**src/rtl/pe_array3x3_ctrl.sv**
```systemverilog
// Sequencer for a 3x3 window engine built from three pe_array1x3 row stages.
// Accepted windows travel a registered delay line that enables each row stage and flags the finished result.
module pe_array3x3_ctrl #(
    parameter int PE_LAT = 4,
    parameter int CNT_W  = 16
) (
    input  logic             clk,
    input  logic             rst_n,
    input  logic             ctrl_start,
    input  logic [CNT_W-1:0] ctrl_win_num,
    output logic             ctrl_busy,
    output logic             ctrl_done,
    input  logic             win_valid,
    output logic             win_ready,
    output logic             pe3_array0_valid,
    output logic             pe3_array1_valid,
    output logic             pe3_array2_valid,
    output logic [1:0]       pe3_row_sel,
    output logic             pe3_o_valid,
    output logic [CNT_W-1:0] out_cnt,
    output logic [1:0]       dbg_state
);

    // Bit k of the delay line is high at t+1+k for an accept at t.
    localparam int DL_LEN = 3 * PE_LAT + 1;

    typedef enum logic [1:0] {
        S_IDLE  = 2'd0,
        S_RUN   = 2'd1,
        S_DRAIN = 2'd2,
        S_DONE  = 2'd3
    } state_t;

    state_t             state_q, state_d;
    logic [CNT_W-1:0]   win_num_q, win_num_d;
    logic [CNT_W-1:0]   issued_q, issued_d;
    logic [CNT_W-1:0]   out_cnt_q, out_cnt_d;
    logic [DL_LEN-1:0]  dl_q, dl_d;
    logic               accept;

    // Handshake: a window moves when win_valid and win_ready are both high
    // in the same cycle; win_ready never depends on win_valid.
    always_comb begin
        state_d   = state_q;
        win_num_d = win_num_q;
        issued_d  = issued_q;
        out_cnt_d = out_cnt_q;

        win_ready = (state_q == S_RUN) && (issued_q < win_num_q);
        accept    = win_valid && win_ready;
        dl_d      = {dl_q[DL_LEN-2:0], accept};

        if (accept) begin
            issued_d = issued_q + CNT_W'(1);
        end
        if (dl_q[3*PE_LAT] && (out_cnt_q < win_num_q)) begin
            out_cnt_d = out_cnt_q + CNT_W'(1);
        end

        case (state_q)
            S_IDLE: begin
                if (ctrl_start) begin
                    win_num_d = ctrl_win_num;
                    issued_d  = '0;
                    out_cnt_d = '0;
                    state_d   = (ctrl_win_num == '0) ? S_DONE : S_RUN;
                end
            end
            S_RUN: begin
                if (issued_q == win_num_q) begin
                    state_d = S_DRAIN;
                end
            end
            S_DRAIN: begin
                if (out_cnt_q == win_num_q) begin
                    state_d = S_DONE;
                end
            end
            S_DONE: begin
                state_d = S_IDLE;
            end
            default: begin
                state_d = S_IDLE;
            end
        endcase
    end

    always_ff @(posedge clk or negedge rst_n) begin
        if (!rst_n) begin
            state_q   <= S_IDLE;
            win_num_q <= '0;
            issued_q  <= '0;
            out_cnt_q <= '0;
            dl_q      <= '0;
        end else begin
            state_q   <= state_d;
            win_num_q <= win_num_d;
            issued_q  <= issued_d;
            out_cnt_q <= out_cnt_d;
            dl_q      <= dl_d;
        end
    end

    always_comb begin
        ctrl_busy        = (state_q != S_IDLE);
        ctrl_done        = (state_q == S_DONE);
        pe3_array0_valid = dl_q[0];
        pe3_array1_valid = dl_q[PE_LAT];
        pe3_array2_valid = dl_q[2*PE_LAT];
        pe3_o_valid      = dl_q[3*PE_LAT];
        out_cnt          = out_cnt_q;
        dbg_state        = state_q;
        // The lowest active row stage owns the fetch path.
        if (dl_q[0]) begin
            pe3_row_sel = 2'd0;
        end else if (dl_q[PE_LAT]) begin
            pe3_row_sel = 2'd1;
        end else if (dl_q[2*PE_LAT]) begin
            pe3_row_sel = 2'd2;
        end else begin
            pe3_row_sel = 2'd3;
        end
    end

endmodule
```
**config.mk**
```make
export PLATFORM = asap7
export DESIGN_NAME = pe_array3x3_ctrl
export DESIGN_NICKNAME = d
export VERILOG_FILES = /design/src/rtl/pe_array3x3_ctrl.sv
export SDC_FILE = /design/constraint.sdc
export NUM_CORES = 1
export LEC_CHECK = 0
export ABC_CLOCK_PERIOD_IN_PS = 640
export BUFFER_PORTS_ARGS = -buffer_cell BUFx2_ASAP7_75t_R
export CORE_MARGIN = 1
export CORE_UTILIZATION = 55
export CORNER = WC
export CTS_CLUSTER_DIAMETER = 50
export DETAILED_ROUTE_END_ITERATION = 16
export GPL_TIMING_DRIVEN = 0
export HOLD_SLACK_MARGIN = 10.0
export PLACE_DENSITY = 0.85
export REMOVE_ABC_BUFFERS = 1
export SYNTH_ARGS = -nofsm -noshare
export SYNTH_HDL_FRONTEND = slang
export SYNTH_SLANG_ARGS = --single-unit
```
**constraint.sdc**
```tcl
# times in ps, capacitances in fF
create_clock -name clk -period 640 [get_ports clk]
set_input_delay 128 -clock clk [delete_from_list [all_inputs] [get_ports clk]]
set_output_delay 128 -clock clk [all_outputs]
set_load 2 [all_outputs]
```
; ---- Word level (Yosys, flattened, before mapping)
; Cells that the tools add are included.
[totals]
ff_bits = 63
in_bits = 20
out_inout_bits = 27
[op_classes]
add_sub_neg = 2
magnitude_cmp = 2
n_eq_ne = 8
mux = 14
reduce_logical = 8
[ops]
columns = op, n
row1 = $mux 16, 6
row2 = $add 16x1->16 const B, 2
row3 = $eq 16x16->1, 2
row4 = $lt 16x16->1, 2
row5 = $logic_not 16->1, 1
row6 = $mux 2, 6
row7 = $pmux 2 s4, 1
row8 = $eq 2x2->1 const B, 2
row9 = $ne 2x2->1 const B, 2
row10 = $logic_and 1x1->1, 3
row11 = $reduce_and 3->1, 1
row12 = $eq 2x1->1 const B, 1
row13 = $logic_not 2->1, 1
row14 = $ne 2x1->1 const B, 1
row15 = $reduce_and 2->1, 1
row16 = $reduce_bool 2->1, 1
row17 = $mux 1, 1

; ---- Longest topological paths before layout
; Gate-level depths: netlist of the first run.
[logic_depth]
depth_word = 6
mapped_depth = 11
mapped_depth_nobuf = 8

; ---- Worst setup path before layout of the first run
; OpenSTA, ideal clock, no wires.
[synth_timing]
path_type = register to register
start = register win_num_q[7]
end = register out_cnt_q[15], in the netlist out_cnt[15]
setup_ps = 38.3
t_arrival_ps = 534.1
required_ps = 601.7
path_slack_ps = 67.6
stages_incl_launch_ff = 10
path_buffers = 1
synth_period_minus_slack_ps = 572.4
path_cell_list = DFFASRHQNx1 > XNOR2x1 > OA211x2 > OA211x2 > OA21x2 > OA21x2 > OR4x2 > BUFx6f > OR3x1 > AOI21x1
[synth_via]
elab_chain_cells = 5
[synth_lines]
columns = item, line_no
row1 = start: declaration, 35  ; logic [CNT_W-1:0] win_num_q, win_num_d;
row2 = start signal: assignment, 97  ; win_num_q <= win_num_d;
row3 = $lt 16x16->1 *, 56  ; if (dl_q[3*PE_LAT] && (out_cnt_q < win_num_q)) begin
row4 = $logic_and 1x1->1 *, 56
row5 = $mux 16 *, 56
row6 = $mux 16, 62  ; if (ctrl_start) begin
row7 = $mux 16 *, 60  ; case (state_q)
row8 = via out_cnt_d[15], 37  ; logic [CNT_W-1:0] out_cnt_q, out_cnt_d;
row9 = end signal: assignment, 99  ; out_cnt_q <= out_cnt_d;
row10 = end: declaration, 37
; Mark *: on every way through the listed nets, which the timed path passes. The rest lies on a longest branch.
; A chain may end at the register's enable or synchronous reset.

; ---- Worst setup path after layout of the first run
[layout_timing]
start = register win_num_q[7]
end = output win_ready
[layout_via]
elab_chain_cells = 2
[layout_lines]
columns = item, line_no
row1 = $lt 16x16->1, 49  ; win_ready = (state_q == S_RUN) && (issued_q < win_num_q);
row2 = $logic_and 1x1->1, 49
row3 = end: declaration, 14  ; output logic win_ready,
; Every way passes these cells.

==> metrics.txt, run 1 <==
total clock sinks 63; main combinational cell family by area after synthesis compound AO/OA/AOI/OAI gates; Least-Margin Pin Slew 124 ps; Final Util between 60% and 70%; XOR/XNOR Fraction of Synth Area 8.21%; final wirelength 1.08 mm; I/O Buffers between 40 and 50; Max Root-Sink Buffers 2; VDD IR-drop max 0.000850 V; largest net degree at the start of global routing 28; critical setup path kind reg -> out; Ports 47; Ant. Diodes 0; post-synth top area cell DFFASRHQNx1; synthesized flop and latch total between 60 and 70; grt ovf 0; GR Util All Layers under 10%; RSZ-0062 raised after global routing yes; global-route wire length before repair 1.79 mm; Synth async-reset ratio between 90% and 100%; CP Data Arrival Time between 500 and 600 ps; initial drt markers 116; Final period util 101%; gpl congestion 0.571; P_sw ~0.043 mW; sequential share of power roughly 46%; leak pwr between 700 and 800 nW; Main synth FF type DFFASRHQNx1; Max Clk Rate about 1500 MHz; Worst-path clk slew 59 ps; Slew headroom 61.2%; Startpoint Class flip-flop; Fin. Hold Viols 0; DR pass1 iterations 4; Adder-Cell Fraction of Synth Area 0.472%; initial core utilization between 50% and 60%; Max Fanout on Critical Path 2; dpl cells approximately 550; DRT antenna net count 0; Final #Nets 522; Cell Count, Final, Fillers Out 579; CTS tree done; worst path required time slightly above 500 ps; synthesized-area fraction occupied by and/or/nand/nor cells roughly 18%; htree depth 3; Worst Reg2Reg Path Length in Cells 9; Switching Share approximately a third; Die Ht 12.1 um; root buf cell BUFx2; CTS buffer count 9; MaxCap Viol Count 0; Sum Neg Setup Slack -6.46 ps; overall power around 0.13 mW; fillers between 400 and 500; final setup margin -6.46 ps; min Tclk post-route approximately 650 ps; vias in the first global route ~3900; DR vias between 4000 and 5000; hpwl dp slightly above 800 um; type of element capturing the critical path primary output; Combinational Power Share 8.3%; share of cells above drive strength 1 a little under two fifths; cell internal pwr 0.0861 mW; failing checks setup timing; count of warnings emitted by yosys 1; status complete, but fails checks; Layout area overhead 17.9%; Cell Rows 36; Die Area 145 um2; drt via density between 6 and 7; synth top area cells DFFASRHQNx1, OA211x2, XNOR2x2, INVx1, AO21x1; Setup-failing EPs final 1; Post-Synthesis Cells slightly below 400; max-slew violations 0; Die Wd 12.1 um; Clock power frac a little under half; post-synthesis compound-gate area fraction a little over a fifth; Avg WL per Cell between 1.5 and 2 um; Residual DRC 0; Netlist cell types about 40; Pwr Density a little under 2000 nW/um2; most common cell in the netlist DFFASRHQNx1; register area share after synthesis ~43%; Worst Clk Skew 11.1 ps; post-synth top area share 42.9%; Fin Hold WS between 20 and 25 ps; core area between 90 and 100 um2; mapped cell area ~56 um2; min-delay worst type in -> async; synthesized area per cell about 0.14 um2; clock latency on the worst-skew pair 97 ps; Synth top cells by count DFFASRHQNx1, INVx1, OA211x2
==> cells by family after synthesis <==
family / count (synthesis)
compound gates: 105
simple gates: 101
buf+inv: 90
flops: 63
xor+xnor: 28
fa+ha+maj: 2
other cells: 1
==> worst max-delay path, cell delays in order (launching register included) <==
cell,delay (ps)
DFFASRHQNx1,105
XNOR2x2,60
OA211x2,58
OA211x2,54
OA211x2,55
OAI21x1,27
AND2x2,36
BUFx6f,24
==> registers in the layout, indices dropped and copies added (netlist names) <==
name       count
win_num_q     16
issued_q      16
dl_q          13
out_cnt       16
dbg_state      2
==> through the flow <==
stage / setup slack, ps / instance area, um2
2_1_floorplan: 29.9 / 56.2
3_3_place_gp: -2.34 / 61.6
3_5_place_dp: -1.11 / 63.1
4_1_cts: -8.96 / 65.5
5_1_grt: -24.6 / 65.5
6_report: -6.46 / 65.5
==> power by group through the flow <==
stage               registers [mW]  clock network [mW]  logic [mW]
floorplan                   0.0614                   0     0.00535
global placement            0.0616                   0     0.00934
detailed placement          0.0615                   0      0.0104
CTS                         0.0594              0.0601      0.0107
global route                0.0595              0.0631      0.0116
finish                      0.0595              0.0598      0.0108
==> repair_timing <==
item	4_1_cts	5_1_grt
setup endpoints to repair	3	1
pin swaps	4	1
setup buffers	12	0
gates resized for setup	2	0
hold buffers	0	0
==> area by class of cell <==
type / instances / area (um2) / area share, %
multi-input combinational: 236 / 26.7 / 40.7
timing repair buffer: 66 / 5.77 / 8.81
inverter: 63 / 2.84 / 4.34
clock inverter: 5 / 0.496 / 0.756
tie: 63 / 2.76 / 4.20
tap: 72 / 2.10 / 3.20
clock buffer: 11 / 1.01 / 1.54
sequential: 63 / 23.9 / 36.4
==> worst paths after layout <==
path	slack, ps	endpoint	startpoint
worst max-delay path	-6	win_ready	win_num_q[7]
worst min-delay path	23	out_cnt[14]	rst_n
worst max register to register	27	issued_q[9]	win_num_q[7]
worst min register to register	58	dl_q[11]	dl_q[10]
max in group asynchronous	474	win_num_q[0]	rst_n
min in group clk	51	win_num_q[7]	ctrl_win_num[7]
==> layout by cell type, fill, tap and decap left out, types with 3 or more instances in the layout <==
| cell | n |
|---|---|
| OR4x1 | 8 |
| AO21x1 | 24 |
| OR3x1 | 12 |
| INVx4 | 3 |
| AND5x1 | 4 |
| OR2x2 | 7 |
| NOR2x1 | 18 |
| OA211x2 | 25 |
| AND3x1 | 9 |
| TIEHIx1 | 63 |
| NAND2x1 | 7 |
| XNOR2x2 | 17 |
| OAI21x1 | 14 |
| AO221x1 | 4 |
| XOR2x2 | 6 |
| DFFASRHQNx1 | 63 |
| BUFx6f | 7 |
| OA21x2 | 17 |
| XNOR2x1 | 5 |
| INVx2 | 6 |
| AND2x2 | 16 |
| OR5x1 | 4 |
| AOI21x1 | 5 |
| AO22x1 | 8 |
| INVx1 | 57 |
| AND4x1 | 6 |
| BUFx2 | 65 |
| AND2x4 | 3 |
==> metal layers <==
layer,global-route usage (%),share of wire [%],wire [um]
M2,20.9,33,359
M3,19.4,52,562
M4,2.06,11,115
M5,3.17,3.9,42
M6,0,0,0
M7,0,0,0
(Power assumes the default switching activity.)
==> run 2: changes to the inputs <==
Settings changed: CELL_PAD_IN_SITES_DETAIL_PLACEMENT set to 1, CELL_PAD_IN_SITES_GLOBAL_PLACEMENT set to 2, CORE_UTILIZATION 55 to 40, PLACE_DENSITY 0.85 to 0.9.
==> metrics.txt, run 2 (same netlist as run 1, synthesis figures left out) <==
status complete, no violations (was complete, but fails checks); M2 WL 466 um (was 359 um); Startpoint Class flip-flop (unchanged); DR pass1 iterations 4 (unchanged); initial core utilization 40.9% (was 57.3%); type of element capturing the critical path primary output (unchanged); Worst Reg2Reg Path Length in Cells 10 (was 9); share of cells above drive strength 1 37.4% (was 37.3%); CTS tree done (unchanged); area of the multi-input gates 26.7 um2 (unchanged); Seq. cell area 23.9 um2 (unchanged); final wirelength 1.14 mm (was 1.08 mm); CP delay by family, top compound AO/OA/AOI/OAI gates (unchanged); M3 wire len 583 um (was 562 um); Layout area overhead 19.4% (was 17.9%); RSZ-0062 raised after global routing yes (unchanged); initial drt markers 79 (was 116); Ports 47 (unchanged); Ant. Diodes 0 (unchanged); Worst path most repeated cell OA211x2 (unchanged); worst r2r src issued_q[7] (was win_num_q[7]); Critical R2R Capture issued_q[9] (unchanged); commonest non-fill, non-tap cells in the layout DFFASRHQNx1, TIEHIx1, BUFx2 (was BUFx2, DFFASRHQNx1, TIEHIx1); VDD IR-drop max 0.000969 V (was 0.000850 V); DRT antenna net count 0 (unchanged); clock latency on the worst-skew pair 92 ps (was 97 ps); CP Data Arrival Time 503 ps (was 518 ps); Sum Neg Setup Slack 0 ps (was -6.46 ps); total clock sinks 63 (unchanged); grt ovf 0 (unchanged); largest net degree at the start of global routing 25 (was 28); DR vias 3890 (was 4033); htree depth 3 (unchanged); routed wl M4 64 um (was 115 um); overall power 0.140 mW (was 0.130 mW); Worst Clk Skew 6.50 ps (was 11.1 ps); min Tclk post-route 631 ps (was 646 ps); Least-Margin Pin Slew 130 ps (was 124 ps); Slowest-stage cell, CP DFFASRHQNx1 (unchanged); Die Ht 13.8 um (was 12.1 um); Setup-failing EPs final 0 (was 1); max-slew violations 0 (unchanged); Final #Nets 524 (was 522); Die Area 190 um2 (was 145 um2); Final Util 48.8% (was 67.5%); Worst-path clk slew 33 ps (was 59 ps); critical setup path kind reg -> out (unchanged); Slew headroom 59.5% (was 61.2%); drt via density 6.55 (was 6.97); Final period util 98.6% (was 101%); I/O Buffers 46 (unchanged); Worst Path Buf+Inv 1 (unchanged); leak pwr 810 nW (was 796 nW); Die Wd 13.8 um (was 12.1 um); Area after DPL 63.6 um2 (was 63.1 um2); Cell Rows 43 (was 36); crit-path cells XNOR2x2 > OA211x2 > OA211x2 > OA211x2 > OAI21x1 > AND2x2 > BUFx6f (unchanged); Residual DRC 0 (unchanged); vias in the first global route 3855 (was 3854); root buf cell BUFx4 (was BUFx2); worst path required time 512 ps (about the same); Pwr Density 2110 nW/um2 (was 1980 nW/um2); core area 136 um2 (was 97.1 um2); Avg WL per Cell 1.92 um (was 1.86 um); worst stage delay on the critical path 99 ps (was 105 ps); GR Util All Layers 7.69% (was 9.34%); min-delay worst type in -> async (unchanged); gpl congestion 0.545 (was 0.571); CTS buffer count 9 (unchanged); global-route wire length before repair 1.87 mm (was 1.79 mm); MaxCap Viol Count 0 (unchanged); hpwl dp 856 um (was 826 um); fillers 899 (was 495); Max Fanout on Critical Path 2 (unchanged); Fin. Hold Viols 0 (unchanged); Max Clk Rate 1590 MHz (was 1550 MHz); Worst R2R Setup Slack 18 ps (was 27 ps); Design Area, Final 66.4 um2 (was 65.5 um2); Max Root-Sink Buffers 2 (unchanged)
-- run 2: changes by cell type in the layout (fill, tap and decap cells not counted) --
cell / before / now
BUFx10: 0 / 2
BUFx2: 65 / 58
BUFx4: 0 / 9
BUFx6f: 7 / 8
BUFx8: 2 / 1
INVx3: 0 / 2
INVx4: 3 / 0
INVx6: 2 / 0
-- run 2: report_power, final --
| group | leakage [nW] | switching (mW) | internal [mW] | total [mW] |
|---|---|---|---|---|
| logic | 642 | 0.00596 | 0.00429 | 0.0109 |
| clock network | 29.7 | 0.0330 | 0.0362 | 0.0692 |
| registers | 138 | 0.000691 | 0.0590 | 0.0598 |
| total | 810 | 0.0396 | 0.0995 | 0.140 |
-- run 2: layout make-up --
class / instances / share of cell area, %
Tap cell: 86 / 3.78
Clock inverter: 2 / 0.220
Inverter: 63 / 4.28
Clock buffer: 13 / 2.37
Tie cell: 63 / 4.15
Multi-Input combinational cell: 236 / 40.2
Sequential cell: 63 / 36.0
Timing Repair Buffer: 68 / 9.03
-- run 2: worst max-delay path by stage --
stage            startpoint     endpoint  slack [ps]  cells after the start
6_report        issued_q[7]    win_ready           9                      7
4_1_cts        win_num_q[4]    win_ready           1                      7
3_3_place_gp   win_num_q[7]  issued_q[9]          -5                      8
2_1_floorplan  win_num_q[7]  issued_q[9]          30                      8
5_1_grt         issued_q[7]    win_ready         -10                      7
3_5_place_dp   win_num_q[7]    win_ready          -3                      7
-- run 2: what timing repair did --
action / 4_1_cts / 5_1_grt
setup buffers: 12 / 1
endpoints found under the setup margin: 2 / 1
pin swaps: 4 / 2
gates resized for setup: 1 / 1
hold buffers: 0 / 0
-- run 2: per-stage QoR --
stage | setup slack [ps] | cells | hold WS [ps]
after floorplan | 29.9 | 425 | 67.2
after global placement | -4.71 | 557 | 67.4
after detailed placement | -3.02 | 566 | 68.1
after CTS | 1.11 | 593 | 33.5
after global routing | -10.4 | 594 | 28.0
final | 9.21 | 594 | 36.5
-- run 2: layer usage --
layer	global-route usage [%]	share of wire, %
M2	16.8	41
M3	15.7	51
M4	2.24	5.6
M6	0	0
M5	2.83	2.4
M7	0	0
==> run 3: changes to the inputs <==
Settings changed: ABC_CLOCK_PERIOD_IN_PS 640 to 680.
Clock period 640 ps to 680 ps, I/O delays scaled along.
==> metrics.txt, run 3 (same netlist as run 1, synthesis figures left out) <==
status complete, no violations (unchanged); Die Ht 13.8 um (unchanged); Cell Count, Final, Fillers Out 593 (was 594); Fin. Hold Viols 0 (unchanged); Setup WS pre-CTS 29.0 ps (was -3.02 ps); largest net degree at the start of global routing 25 (unchanged); overall power 0.132 mW (was 0.140 mW); Die Wd 13.8 um (unchanged); Worst Reg2Reg Path Length in Cells 10 (unchanged); Final #Nets 523 (was 524); gpl congestion 0.545 (unchanged); I/O Buffers 46 (unchanged); initial core utilization 40.9% (unchanged); core area 136 um2 (unchanged); grt ovf 0 (unchanged); Least-Margin Pin Slew 126 ps (was 130 ps); htree depth 3 (unchanged); global-route wire length before repair 1.84 mm (was 1.87 mm); Startpoint Class flip-flop (unchanged); GR Util All Layers 7.55% (was 7.69%); Slew headroom 60.7% (was 59.5%); Residual DRC 0 (unchanged); type of element capturing the critical path primary output (unchanged); Fin Hold WS 43.4 ps (was 36.5 ps); Area after DPL 63.6 um2 (unchanged); Ant. Diodes 0 (unchanged); fillers 896 (was 899); CTS buffer count 9 (unchanged); Cell Rows 43 (unchanged); Ports 47 (unchanged); Design Area, Final 66.2 um2 (was 66.4 um2); DR vias 3919 (was 3890); DRT antenna net count 0 (unchanged); critical setup path kind reg -> out (unchanged); hpwl dp 856 um (unchanged); area of the multi-input gates 26.7 um2 (unchanged); CTS tree done (unchanged); VDD IR-drop max 0.000918 V (was 0.000969 V); share of cells above drive strength 1 37.3% (was 37.4%); Avg WL per Cell 1.91 um (was 1.92 um); drt via density 6.61 (was 6.55); Setup-failing EPs final 0 (unchanged); Max Clk Rate 1510 MHz; worst r2r src issued_q[7] (unchanged); total clock sinks 63 (unchanged); Die Area 190 um2 (unchanged); min-delay worst type in -> async (unchanged); Worst Setup SP issued_q[7] (unchanged); dpl cells 566 (unchanged); DR pass1 iterations 4 (unchanged); final setup margin 19.1 ps (was 9.21 ps); min Tclk post-route between 600 and 700 ps; max-slew violations 0 (unchanged); initial drt markers 90 (was 79); Worst Clk Skew 7.07 ps (was 6.50 ps); Final period util a little over nine tenths; Pwr Density 1990 nW/um2 (was 2110 nW/um2); Max Root-Sink Buffers 2 (unchanged); root buf cell BUFx4 (unchanged); Seq. cell area 23.9 um2 (unchanged); vias in the first global route 3810 (was 3855); commonest non-fill, non-tap cells in the layout DFFASRHQNx1, TIEHIx1, BUFx2 (unchanged); final wirelength 1.13 mm (was 1.14 mm); Layout area overhead 19.1% (was 19.4%); worst path required time 544 ps (was 512 ps); clock latency on the worst-skew pair 93 ps (was 92 ps); Worst-path clk slew 34 ps (was 33 ps); MaxCap Viol Count 0 (unchanged); CP Data Arrival Time 525 ps (was 503 ps); Max Fanout on Critical Path 4 (was 2); leak pwr 803 nW (was 810 nW)
[run 3: changes by cell type in the layout (fill, tap and decap cells not counted), sizes merged]
cell  previous run  this run
BUF             81        80
[run 3: worst max-delay path, stage by stage (launching register included)]
cell and delay [ps]:
DFFASRHQNx1 108, XNOR2x2 63, OA211x2 61, OA211x2 56, OA211x2 56, OAI21x1 24, AND2x2 33, BUFx2 31
[run 3: metal layers]
layer,GRT usage (%),up-vias,wire (um)
M6,0,0,0
M5,2.83,0,23
M1,-,1476,-
M3,15.2,163,579
M4,2.26,31,64
M7,0,-,0
M2,16.6,2249,462
[run 3: stage by stage]
step           util (%)  setup TNS (ps)
5_1_grt            48.7           -1.21
4_1_cts            48.3               0
2_1_floorplan         -               0
3_5_place_dp       46.8               0
6_report           48.7               0
3_3_place_gp       45.6               0
[run 3: final timing paths]
kind / slack (ps) / end
max in group asynchronous: 501 / out_cnt[4]
min in group clk: 65 / dl_q[8]
min reg2reg: 65 / dl_q[8]
max reg2reg: 38 / issued_q[10]
min: 43 / win_num_q[10]
max: 19 / win_ready
[run 3: area by class of cell]
class,count,share of cell area [%]
well taps,86,3.79
repair buffers,67,8.83
multi-input cells,236,40.3
clock inverters,2,0.220
flip-flops and latches,63,36.1
inverters,63,4.29
tie cells,63,4.16
clock buffers,13,2.38
[run 3: timing repair]
| item | in CTS | in global routing |
|---|---|---|
| setup endpoints to repair | 1 | 1 |
| hold buffers | 0 | 0 |
| gates resized for setup | 0 | 0 |
| cloned | 0 | 0 |
| setup buffers | 4 | 8 |
| pin swaps | 1 | 3 |
[run 3: power by group]
group	switching (mW)	total [mW]	internal, mW
Clock	0.0310	0.0651	0.0341
Combinational	0.00555	0.0102	0.00404
Sequential	0.000681	0.0563	0.0555
